File: config.mk
export PLATFORM = ihp-sg13g2
export DESIGN_NAME = readout_serializer_flat
export DESIGN_NICKNAME = d
export VERILOG_FILES = /design/src/rtl/readout_serializer_if.sv /design/src/rtl/readout_serializer.sv /design/src/flat_wrapper.sv
export SDC_FILE = /design/constraint.sdc
export NUM_CORES = 1
export LEC_CHECK = 0
export BUFFER_PORTS_ARGS = -buffer_cell sg13g2_buf_2
export CELL_PAD_IN_SITES_DETAIL_PLACEMENT = 1
export CELL_PAD_IN_SITES_GLOBAL_PLACEMENT = 1
export CORE_MARGIN = 35
export CORE_UTILIZATION = 41
export CTS_CLUSTER_SIZE = 8
export DETAILED_ROUTE_END_ITERATION = 16
export PLACE_DENSITY_LB_ADDON = 0.1
export SLEW_MARGIN = 20
export SYNTH_ARGS = -nofsm -noshare
export SYNTH_HDL_FRONTEND = slang
export SYNTH_SLANG_ARGS = --single-unit
File: constraint.sdc
create_clock -name clk -period 1.3 [get_ports clk]
set_clock_uncertainty 0.1 [all_clocks]
set_input_delay 0.26 -clock clk [delete_from_list [all_inputs] [get_ports clk]]
set_output_delay 0.26 -clock clk [all_outputs]
set_load 0.1 [all_outputs]
File: src/rtl/readout_serializer_if.sv
// Beat stream from the readout serializer toward the output pins.
// Master drives data and framing flags; slave returns ready.
interface readout_serializer_if #(
  parameter int OUT_W = 8
);
  logic [OUT_W-1:0] out_data;
  logic             out_valid;
  logic             out_ready;
  logic             out_first;
  logic             out_last;

  modport master (
    output out_data,
    output out_valid,
    input  out_ready,
    output out_first,
    output out_last
  );

  modport slave (
    input  out_data,
    input  out_valid,
    output out_ready,
    input  out_first,
    input  out_last
  );
endinterface

File: src/rtl/readout_serializer.sv
// Snapshots the pixel shift register word and streams it LSB-first
// as OUT_W-bit beats with frame flags, frame counter and overrun flag.
module readout_serializer #(
  parameter int WIDTH = 512,
  parameter int OUT_W = 8
) (
  input  logic                clk,
  input  logic                reset,
  input  logic                capture,
  input  logic [WIDTH-1:0]    data_in,
  readout_serializer_if.master bus,
  output logic                busy,
  output logic                overrun,
  output logic [15:0]         frame_count
);

  localparam int BEATS = WIDTH / OUT_W;
  localparam int IDX_W = (BEATS > 1) ? $clog2(BEATS) : 1;
  localparam logic [IDX_W-1:0] LAST_IDX = IDX_W'(BEATS - 1);

  typedef enum logic {IDLE, SEND} state_t;

  state_t           state_q, state_d;
  logic [WIDTH-1:0] buf_q, buf_d;
  logic [IDX_W-1:0] idx_q, idx_d;
  logic [15:0]      cnt_q, cnt_d;
  logic             ovr_q, ovr_d;
  logic             accept;
  logic             at_last;

  assign accept  = (state_q == SEND) && bus.out_ready;
  assign at_last = (idx_q == LAST_IDX);

  // Buffer shifts right on each accept so the live beat is always
  // in the low OUT_W bits; idx only tracks framing.
  always_comb begin
    state_d = state_q;
    buf_d   = buf_q;
    idx_d   = idx_q;
    cnt_d   = cnt_q;
    ovr_d   = ovr_q;
    unique case (state_q)
      IDLE: begin
        if (capture) begin
          buf_d   = data_in;
          idx_d   = '0;
          state_d = SEND;
        end
      end
      SEND: begin
        if (accept && at_last) begin
          cnt_d = cnt_q + 16'd1;
          if (capture) begin
            buf_d = data_in;
            idx_d = '0;
          end else begin
            state_d = IDLE;
          end
        end else begin
          if (accept) begin
            buf_d = buf_q >> OUT_W;
            idx_d = idx_q + IDX_W'(1);
          end
          if (capture) begin
            ovr_d = 1'b1;
          end
        end
      end
      default: state_d = IDLE;
    endcase
  end

  always_ff @(posedge clk) begin
    if (reset) begin
      state_q <= IDLE;
      idx_q   <= '0;
      cnt_q   <= '0;
      ovr_q   <= 1'b0;
    end else begin
      state_q <= state_d;
      idx_q   <= idx_d;
      cnt_q   <= cnt_d;
      ovr_q   <= ovr_d;
    end
  end

  always_ff @(posedge clk) begin
    buf_q <= buf_d;
  end

  assign busy          = (state_q == SEND);
  assign overrun       = ovr_q;
  assign frame_count   = cnt_q;
  assign bus.out_valid = busy;
  assign bus.out_data  = busy ? buf_q[OUT_W-1:0] : '0;
  assign bus.out_first = busy && (idx_q == '0);
  assign bus.out_last  = busy && at_last;

endmodule

File: src/flat_wrapper.sv
// flat-port wrapper written by rule: the top's interface ports become plain ports
module readout_serializer_flat 
#(
  parameter int WIDTH = 512,
  parameter int OUT_W = 8
)
  (clk, reset, capture, data_in, busy, overrun, frame_count, bus_out_data, bus_out_valid, bus_out_ready, bus_out_first, bus_out_last);
  readout_serializer_if #(.OUT_W(OUT_W)) bus_i ();
  input  logic clk;
  input  logic reset;
  input  logic capture;
  input  logic [WIDTH-1:0] data_in;
  output logic busy;
  output logic overrun;
  output logic [15:0] frame_count;
  output wire logic [$bits(bus_i.out_data)-1:0] bus_out_data;
  output wire logic [$bits(bus_i.out_valid)-1:0] bus_out_valid;
  input wire logic [$bits(bus_i.out_ready)-1:0] bus_out_ready;
  output wire logic [$bits(bus_i.out_first)-1:0] bus_out_first;
  output wire logic [$bits(bus_i.out_last)-1:0] bus_out_last;
  assign bus_out_data = bus_i.out_data;
  assign bus_out_valid = bus_i.out_valid;
  assign bus_i.out_ready = bus_out_ready;
  assign bus_out_first = bus_i.out_first;
  assign bus_out_last = bus_i.out_last;
  readout_serializer #(.WIDTH(WIDTH), .OUT_W(OUT_W)) u_core (.clk(clk), .reset(reset), .capture(capture), .data_in(data_in), .bus(bus_i), .busy(busy), .overrun(overrun), .frame_count(frame_count));
endmodule
Yosys cells after proc, flatten, opt, wreduce, memory -nomap -nowiden
Index checks and enable logic that the tools add are counted.
{"block": "word_totals", "input_bits": 516, "register_bits": 536, "word_cells": 30, "out_inout_bits": 29}
{"block": "op_classes", "muxes": 12, "n_bitwise": 2, "n_reduce_logical": 7, "n_addsub": 2, "eq_ne": 2}
{"op": "$mux 512", "n": 3}
{"op": "$pmux 512 s2", "n": 1}
{"op": "$mux 6", "n": 3}
{"op": "$add 16x1->16 const B", "n": 1}
{"op": "$pmux 6 s2", "n": 1}
{"op": "$mux 8", "n": 1}
{"op": "$add 6x1->6 const B", "n": 1}
{"op": "$eq 6x6->1 const B", "n": 1}
{"op": "$logic_not 6->1", "n": 1}
{"op": "$logic_and 1x1->1", "n": 4}
{"op": "$ne 3x3->1 const B", "n": 1}
{"op": "$reduce_and 3->1", "n": 1}
{"op": "$mux 1", "n": 2}
{"op": "$not 1->1", "n": 2}
{"op": "$pmux 1 s2", "n": 1}
{"op": "$reduce_and 2->1", "n": 1}

Longest topological paths before layout
Gate-level depths: netlist of run 1.
{"block": "logic_depth", "ltp_word": 4, "ltp_mapped": 9, "depth_no_buf": 4}

Worst setup path before layout of run 1
No wires, ideal clock.
{"block": "synth_path", "path_kind": "reg-to-output", "from": "register u_core.state_q, in the netlist u_core.bus.out_valid", "to": "output port bus_out_first", "path_slack_ps": -1143, "path_stages_with_launch": 5, "required_ps": 940, "arrival_time_ps": 2083, "path_buffers": 2, "cell_sequence": "dfrbpq_1 buf_4 buf_8 nand2_1 nor4_1"}
{"block": "synth_via", "elab_chain_cells": 1}
{"item": "from (decl)", "line_no": "readout_serializer.sv:23", "rtl": "state_t state_q, state_d;"}
{"item": "from (signal assigned)", "line_no": "readout_serializer.sv:80", "rtl": "state_q <= state_d;"}
{"item": "$logic_and 1x1->1", "line_no": "readout_serializer.sv:96", "rtl": "assign bus.out_first = busy && (idx_q == '0);"}
{"item": "to (decl)", "line_no": "flat_wrapper.sv:19", "rtl": "output wire logic [$bits(bus_i.out_first)-1:0] bus_out_first;"}
Every way passes these cells.

Final worst setup path of run 1
{"block": "layout_path", "from": "register u_core.idx_q[0]", "to": "register u_core.buf_q[304]"}
{"block": "layout_via", "elab_chain_cells": 4, "elab_cells_between_ends": 5, "cone_classes": "eq/ne: 2; mux: 2; reduce/logical: 1"}
{"item": "from (decl)", "line_no": "readout_serializer.sv:25", "rtl": "logic [IDX_W-1:0] idx_q, idx_d;"}
{"item": "from (signal assigned)", "line_no": "readout_serializer.sv:81", "rtl": "idx_q <= idx_d;"}
{"item": "$eq 6x6->1 (*)", "line_no": "readout_serializer.sv:32", "rtl": "assign at_last = (idx_q == LAST_IDX);"}
{"item": "$logic_and 1x1->1 (*)", "line_no": "readout_serializer.sv:51", "rtl": "if (accept && at_last) begin"}
{"item": "$mux 512", "line_no": "readout_serializer.sv:51"}
{"item": "$pmux 512 s2", "line_no": "readout_serializer.sv:42", "rtl": "unique case (state_q)"}
{"item": "to (signal assigned)", "line_no": "readout_serializer.sv:88", "rtl": "buf_q <= buf_d;"}
{"item": "to (decl)", "line_no": "readout_serializer.sv:24", "rtl": "logic [WIDTH-1:0] buf_q, buf_d;"}
Every way passes the cells marked *; elsewhere a longest branch is shown, timed or not.
A chain may end at the register's enable or synchronous reset.

==> run summary, run 1 <==
HP Class -> in -> reg
setup TNS -> -76.82 ns
CTS tree -> built
highest clock rate -> 631.1 MHz
synth warn -> 1
clock sink total -> 536
Yosys reg bits -> 536
Most common cell on crit path -> buf_1
Skew-Pair Late Insertion Delay -> 0.34 ns
P_leak -> 2.863 uW
DP HPWL -> 106.0 mm
endpoint class of the critical path -> flop
post-layout min period -> 1.585 ns
Setup Viol. Count Final -> 536
CP required -> 1.36 ns
critical path type -> reg -> reg
DR pass1 iterations -> 5
vias per cell -> 5.754
Power Dens Cells -> 651.6 nW/um^2
maximum VDD drop -> 17,140 uV
number of buffers added on ports -> 544
CP arrival -> 1.64 ns
max-fanout violation count -> 1
Post-Route WL -> 158.0 mm
Die Wd -> 410.3 um
first-pass GRT wire length -> 208.6 mm
Final period util -> 1.219
Tap Cells -> 0
RSZ-0062 raised after global routing -> yes
critical-path cell list -> buf_1 -> nand3_1 -> buf_2 -> nor2_2 -> buf_1 -> a21o_2 -> buf_8 -> buf_8 -> buf_16 -> buf_1 -> a221oi_1
Clock transition at path regs -> 0.03 ns
Overall Power -> 48,120 uW
Clock Path Buffers -> 3
Final ANT Viol Nets -> 0
startpoint class of the critical path -> flop
status -> finished, violations left
register area -> 26,290 um^2
wire per inst -> 36.56 um
pre-CTS setup slack -> -0.3098 ns
Post-Syn Area -> 47,470 um^2
NumNets Final -> 4,826
Final Core Density -> 0.6460
Diodes inserted -> 0
antenna violations before repair -> 1
Final WS setup -> -0.2845 ns
Largest delay share family, worst path -> buffers and inverters
GRT Overall Usage -> 0.1103
crit-path max cell delay -> 0.25 ns
Final Max Tran Viols -> 0
CORE AREA -> 114,300 um^2
Buf/Inv on CP -> 7
sequential area share after synthesis -> 0.5531
largest net degree at the start of global routing -> 17
die area -> 168,300 um^2
RePlAce Congestion -> 0.5907
share of layout cells above drive strength 1 -> 0.2564
Row Count -> 89
I/O pin total -> 545
Worst Tran Pin Value -> 0.2520 ns
vias in the first global route -> 25,504
unique cell type count in the Yosys netlist -> 32
max_slew headroom -> 0.8995
starting DRC count in detailed routing -> 1,822
die span in y -> 410.3 um
area of the multi-input gates -> 12,790 um^2
CTS H-tree depth -> 4
Cells after Synth -> 2,414
final hold vios -> 0
clk root buf -> buf_16
effective utilization at floorplan -> 0.4152
CTS Buf Count -> 84
Layout area overhead -> 55.57%
vias -> 24,863
Slowest cell on crit path -> a221oi_1
total gr overflow -> 0
Crit Path Max Fanout -> 7
mean post-synth cell area -> 19.67 um^2
max cap viols -> 0
fillers -> 6,840
failing checks -> max-fanout violations, negative setup slack
Post-route DRC -> 0
layout make-up:
class	count	share of cell area
sequential	536	0.3559
timing repair buffer	1478	0.3200
clock buffer	97	0.05957
tie	536	0.05267
inverter	522	0.03864
multi-input combinational	1152	0.1732
worst min-delay path, delay by kind of cell:
kind	cells	cell delay [ns]
and+or+nand+nor	1	0.07
buffers and inverters	1	0.06
AOI/OAI and AO/OA	1	0.04
cells in the mapped netlist (all sizes together):
cell type,count,area [um^2]
tiehi,1,7.258
and2,5,45.36
mux2,3,54.43
dfrbpq,536,26260
nand3b,1,12.70
and4,5,72.58
or4,1,14.52
a21o,3,39.92
nor4,1,10.89
xnor2,3,43.55
nor2b,4,36.29
or3,4,50.80
buf,203,5957
a21oi,13,117.9
o21ai,23,208.7
nand2b,1,14.52
xor2,2,29.03
nand2,19,137.9
nand4,11,119.8
nor3,5,52.62
and3,4,50.80
nor2,524,3810
a221oi,509,7388
inv,522,2841
nand3,11,99.79
layout by cell type, fill, tap and decap left out, types with 2 or more instances in the layout:
cell / count
buf_2: 592
tiehi: 536
inv_1: 521
dfrbpq_1: 520
a221oi_1: 509
dlygate4sd3_1: 440
nor2_1: 427
buf_16: 252
buf_1: 149
buf_8: 100
nor2_2: 97
buf_4: 42
o21ai_1: 23
nand2_1: 18
dfrbpq_2: 16
a21oi_1: 12
nand3_1: 11
nand4_1: 11
and4_1: 5
and2_1: 5
or3_1: 4
nor2b_1: 4
and3_1: 4
nor3_2: 3
mux2_1: 3
xnor2_1: 3
a21o_1: 2
xor2_1: 2
nor3_1: 2
through the flow:
stage | hold WS [ns] | cells | area [um^2]
after global placement | 0.1875 | 3670 | 54830
after floorplan | 0.1796 | 2949 | 51630
after CTS | 0.0001607 | 4244 | 68880
after detailed placement | 0.1919 | 3678 | 54890
final | 0.03670 | 4321 | 73860
after global routing | 0.001147 | 4321 | 73860
logic make-up after synthesis:
kind of cell / count (synthesis) / share of synthesized area
xor gates and xnor gates: 5 / 0.001529
muxes: 3 / 0.001147
buffers and inverters: 725 / 0.1853
other: 1 / 0.0001529
and+or+nand+nor: 596 / 0.09539
DFF: 536 / 0.5531
AOI/OAI and AO/OA: 548 / 0.1633
layer usage:
metal / routed length (um) / track usage / up-vias / part of all wire
Metal2: 89880 / 0.2878 / 11972 / 0.57
Metal3: 62550 / 0.1632 / 772 / 0.40
Metal5: 5 / 0 / - / 0.000032
Metal4: 5533 / 0.002610 / 3 / 0.035
Metal1: - / - / 12116 / -
repair_timing:
item                                   4_1_cts  5_1_grt
setup buffers                               39       84
hold buffers                               434        6
gates resized for setup                    341      358
endpoints found under the hold margin      434        6
setup endpoints to repair                  503      543
pin swaps                                   35       91
flip-flops by register name (all words and copies together) (netlist names):
name                  flops
u_core.bus.out_valid      1
u_core.idx_q              6
u_core.buf_q            512
u_core.overrun            1
u_core.frame_count       16
worst paths after layout:
path,slack [ns],end,cells past startpoint,start
max,-0.28,u_core.buf_q[304]$_DFFE_PP_,11,u_core.idx_q[0]$_SDFFE_PP0P_
min,0.04,u_core.buf_q[496]$_DFFE_PP_,3,data_in[496]
max reg2reg,-0.28,u_core.buf_q[304]$_DFFE_PP_,11,u_core.idx_q[0]$_SDFFE_PP0P_
min reg2reg,0.20,u_core.buf_q[447]$_DFFE_PP_,2,u_core.buf_q[455]$_DFFE_PP_
power by group:
part | switching [uW] | internal (uW)
Combinational | 3410 | 3880
Clock | 5390 | 10800
Sequential | 392 | 24200
(Power assumes the default switching activity.)
==> inputs of run 2 (changes only) <==
--- a/config.mk
+++ b/config.mk
@@ -12,7 +12,9 @@
 export CORE_UTILIZATION = 41
 export CTS_CLUSTER_SIZE = 8
 export DETAILED_ROUTE_END_ITERATION = 16
+export GPL_TIMING_DRIVEN = 1
 export PLACE_DENSITY_LB_ADDON = 0.1
+export RECOVER_POWER = 25
 export SLEW_MARGIN = 20
 export SYNTH_ARGS = -nofsm -noshare
 export SYNTH_HDL_FRONTEND = slang
==> run summary, run 2 (synthesized netlist as in run 1, its figures left out) <==
post-layout min period -> 1.585 ns
final hold vios -> 0
hold slack -> 0.03671 ns
startpoint class of the critical path -> flop
Clock Path Buffers -> 3
Crit Path Max Fanout -> 7
starting DRC count in detailed routing -> 1,824
Final period util -> 1.219
Die Wd -> 410.3 um
combinational power share -> 0.152
failing checks -> max-fanout violations, negative setup slack
Setup Viol. Count Final -> 536
most frequent cells in the layout -> buf_2, tiehi, dfrbpq_1, inv_1, a221oi_1
Metal4 GRT Util -> 0.002610
total gr overflow -> 0
NumNets Final -> 4,826
Post-route DRC -> 0
CTS tree -> built
antenna violations before repair -> 1
Clock transition at path regs -> 0.03 ns
critical path type -> reg -> reg
pre-CTS setup slack -> -0.3098 ns
number of buffers added on ports -> 544
highest clock rate -> 631.1 MHz
clock sink total -> 536
I/O pin total -> 545
busiest layer in global routing -> Metal2
Post-Route WL -> 158.0 mm
vias in the first global route -> 25,504
CTS H-tree depth -> 4
CP required -> 1.36 ns
max_slew headroom -> 0.8995
maximum VDD drop -> 17,140 uV
Metal2 usage -> 0.2878
die area -> 168,300 um^2
Final Max Tran Viols -> 0
P_leak -> 2.863 uW
Row Count -> 89
max reg flops -> 512
Final WS setup -> -0.2845 ns
largest net degree at the start of global routing -> 17
RSZ-0062 raised after global routing -> yes
DP HPWL -> 106.0 mm
Tap Cells -> 0
Overall Power -> 48,120 uW
clk root buf -> buf_16
Final Core Density -> 0.6460
share of layout cells above drive strength 1 -> 0.2557
first-pass GRT wire length -> 208.6 mm
GRT Metal3 Usage -> 0.1632
sw frac -> 0.1911
Power Dens Cells -> 651.6 nW/um^2
max cap viols -> 0
Layout area overhead -> 55.56%
CTS Buf Count -> 84
HP Class -> in -> reg
Flop pwr share -> 0.511
vias -> 24,865
Final ANT Viol Nets -> 0
die span in y -> 410.3 um
internal power -> 38,930 uW
wire per inst -> 36.56 um
CP arrival -> 1.64 ns
Biggest register -> u_core.buf_q
Psw -> 9194 uW
Worst Hold Path Cells -> 3
Diodes inserted -> 0
Clk pwr share -> 0.337
GRT Overall Usage -> 0.1103
most common cell after layout, fill and taps aside -> buf_2
FF-to-FF path depth -> 11
Worst Tran Pin Value -> 0.2520 ns
Skew-Pair Late Insertion Delay -> 0.34 ns
DR pass1 iterations -> 5
effective utilization at floorplan -> 0.4152
CORE AREA -> 114,300 um^2
status -> finished, violations left
max-fanout violation count -> 1
endpoint class of the critical path -> flop
RePlAce Congestion -> 0.5907
vias per cell -> 5.754
==> run 2: changes by cell type in the layout (fill, tap and decap cells not counted) <==
cell / previous run / this run
dfrbpq_2: 16 / 13
dfrbpq_1: 520 / 523
==> run 2: worst paths after layout <==
| check | slack [ns] | end | start |
|---|---|---|---|
| max | -0.28 | u_core.buf_q[304]$_DFFE_PP_ | u_core.idx_q[0]$_SDFFE_PP0P_ |
| min | 0.04 | u_core.buf_q[496]$_DFFE_PP_ | data_in[496] |
| max reg2reg | -0.28 | u_core.buf_q[304]$_DFFE_PP_ | u_core.idx_q[0]$_SDFFE_PP0P_ |
| min reg2reg | 0.20 | u_core.buf_q[447]$_DFFE_PP_ | u_core.buf_q[455]$_DFFE_PP_ |
==> run 2: stage by stage <==
stage	cell area [um^2]	std cells	TNS, ns
after floorplan	51630	2949	-46.28
after global placement	54830	3670	-54.84
after detailed placement	54890	3678	-79.62
after CTS	68880	4244	-27.80
after global routing	73850	4321	-130.01
final	73850	4321	-76.83
==> run 2: power by group through the flow <==
stage	combinational, uW	sequential (uW)	clock, uW
floorplan	3310	24600	0
global placement	4310	24700	0
detailed placement	4490	24700	0
CTS	5850	24600	16200
global route	7830	24700	16900
finish	7300	24600	16200
==> run 2: worst max-delay path, cell delays in order, from the launching register on <==
cell and delay [ns]:
dfrbpq_1 0.17, buf_1 0.07, nand3_1 0.05, buf_2 0.09, nor2_2 0.04, buf_1 0.07
a21o_2 0.18, buf_8 0.12, buf_8 0.08, buf_16 0.08, buf_1 0.10, a221oi_1 0.25
==> run 2: area by class of cell <==
cell class	instances	area [um^2]
multi-input cells	1152	12790
tie cells	536	3890
inverters	522	2854
repair buffers	1478	23640
fillers	6842	40480
flip-flops and latches	536	26280
clock buffers	97	4400
==> run 2: routing by layer <==
layer / vias up / wire (um)
Metal5: - / 5
Metal4: 3 / 5511
Metal3: 773 / 62560
Metal2: 11973 / 89890
Metal1: 12116 / -
==> run 2: what timing repair did <==
action	CTS	global route
hold endpoints to repair	434	6
pin swaps	35	91
gates cloned	0	0
endpoints found under the setup margin	503	543
gates resized for setup	341	358
setup buffers	39	84
hold buffers	434	6
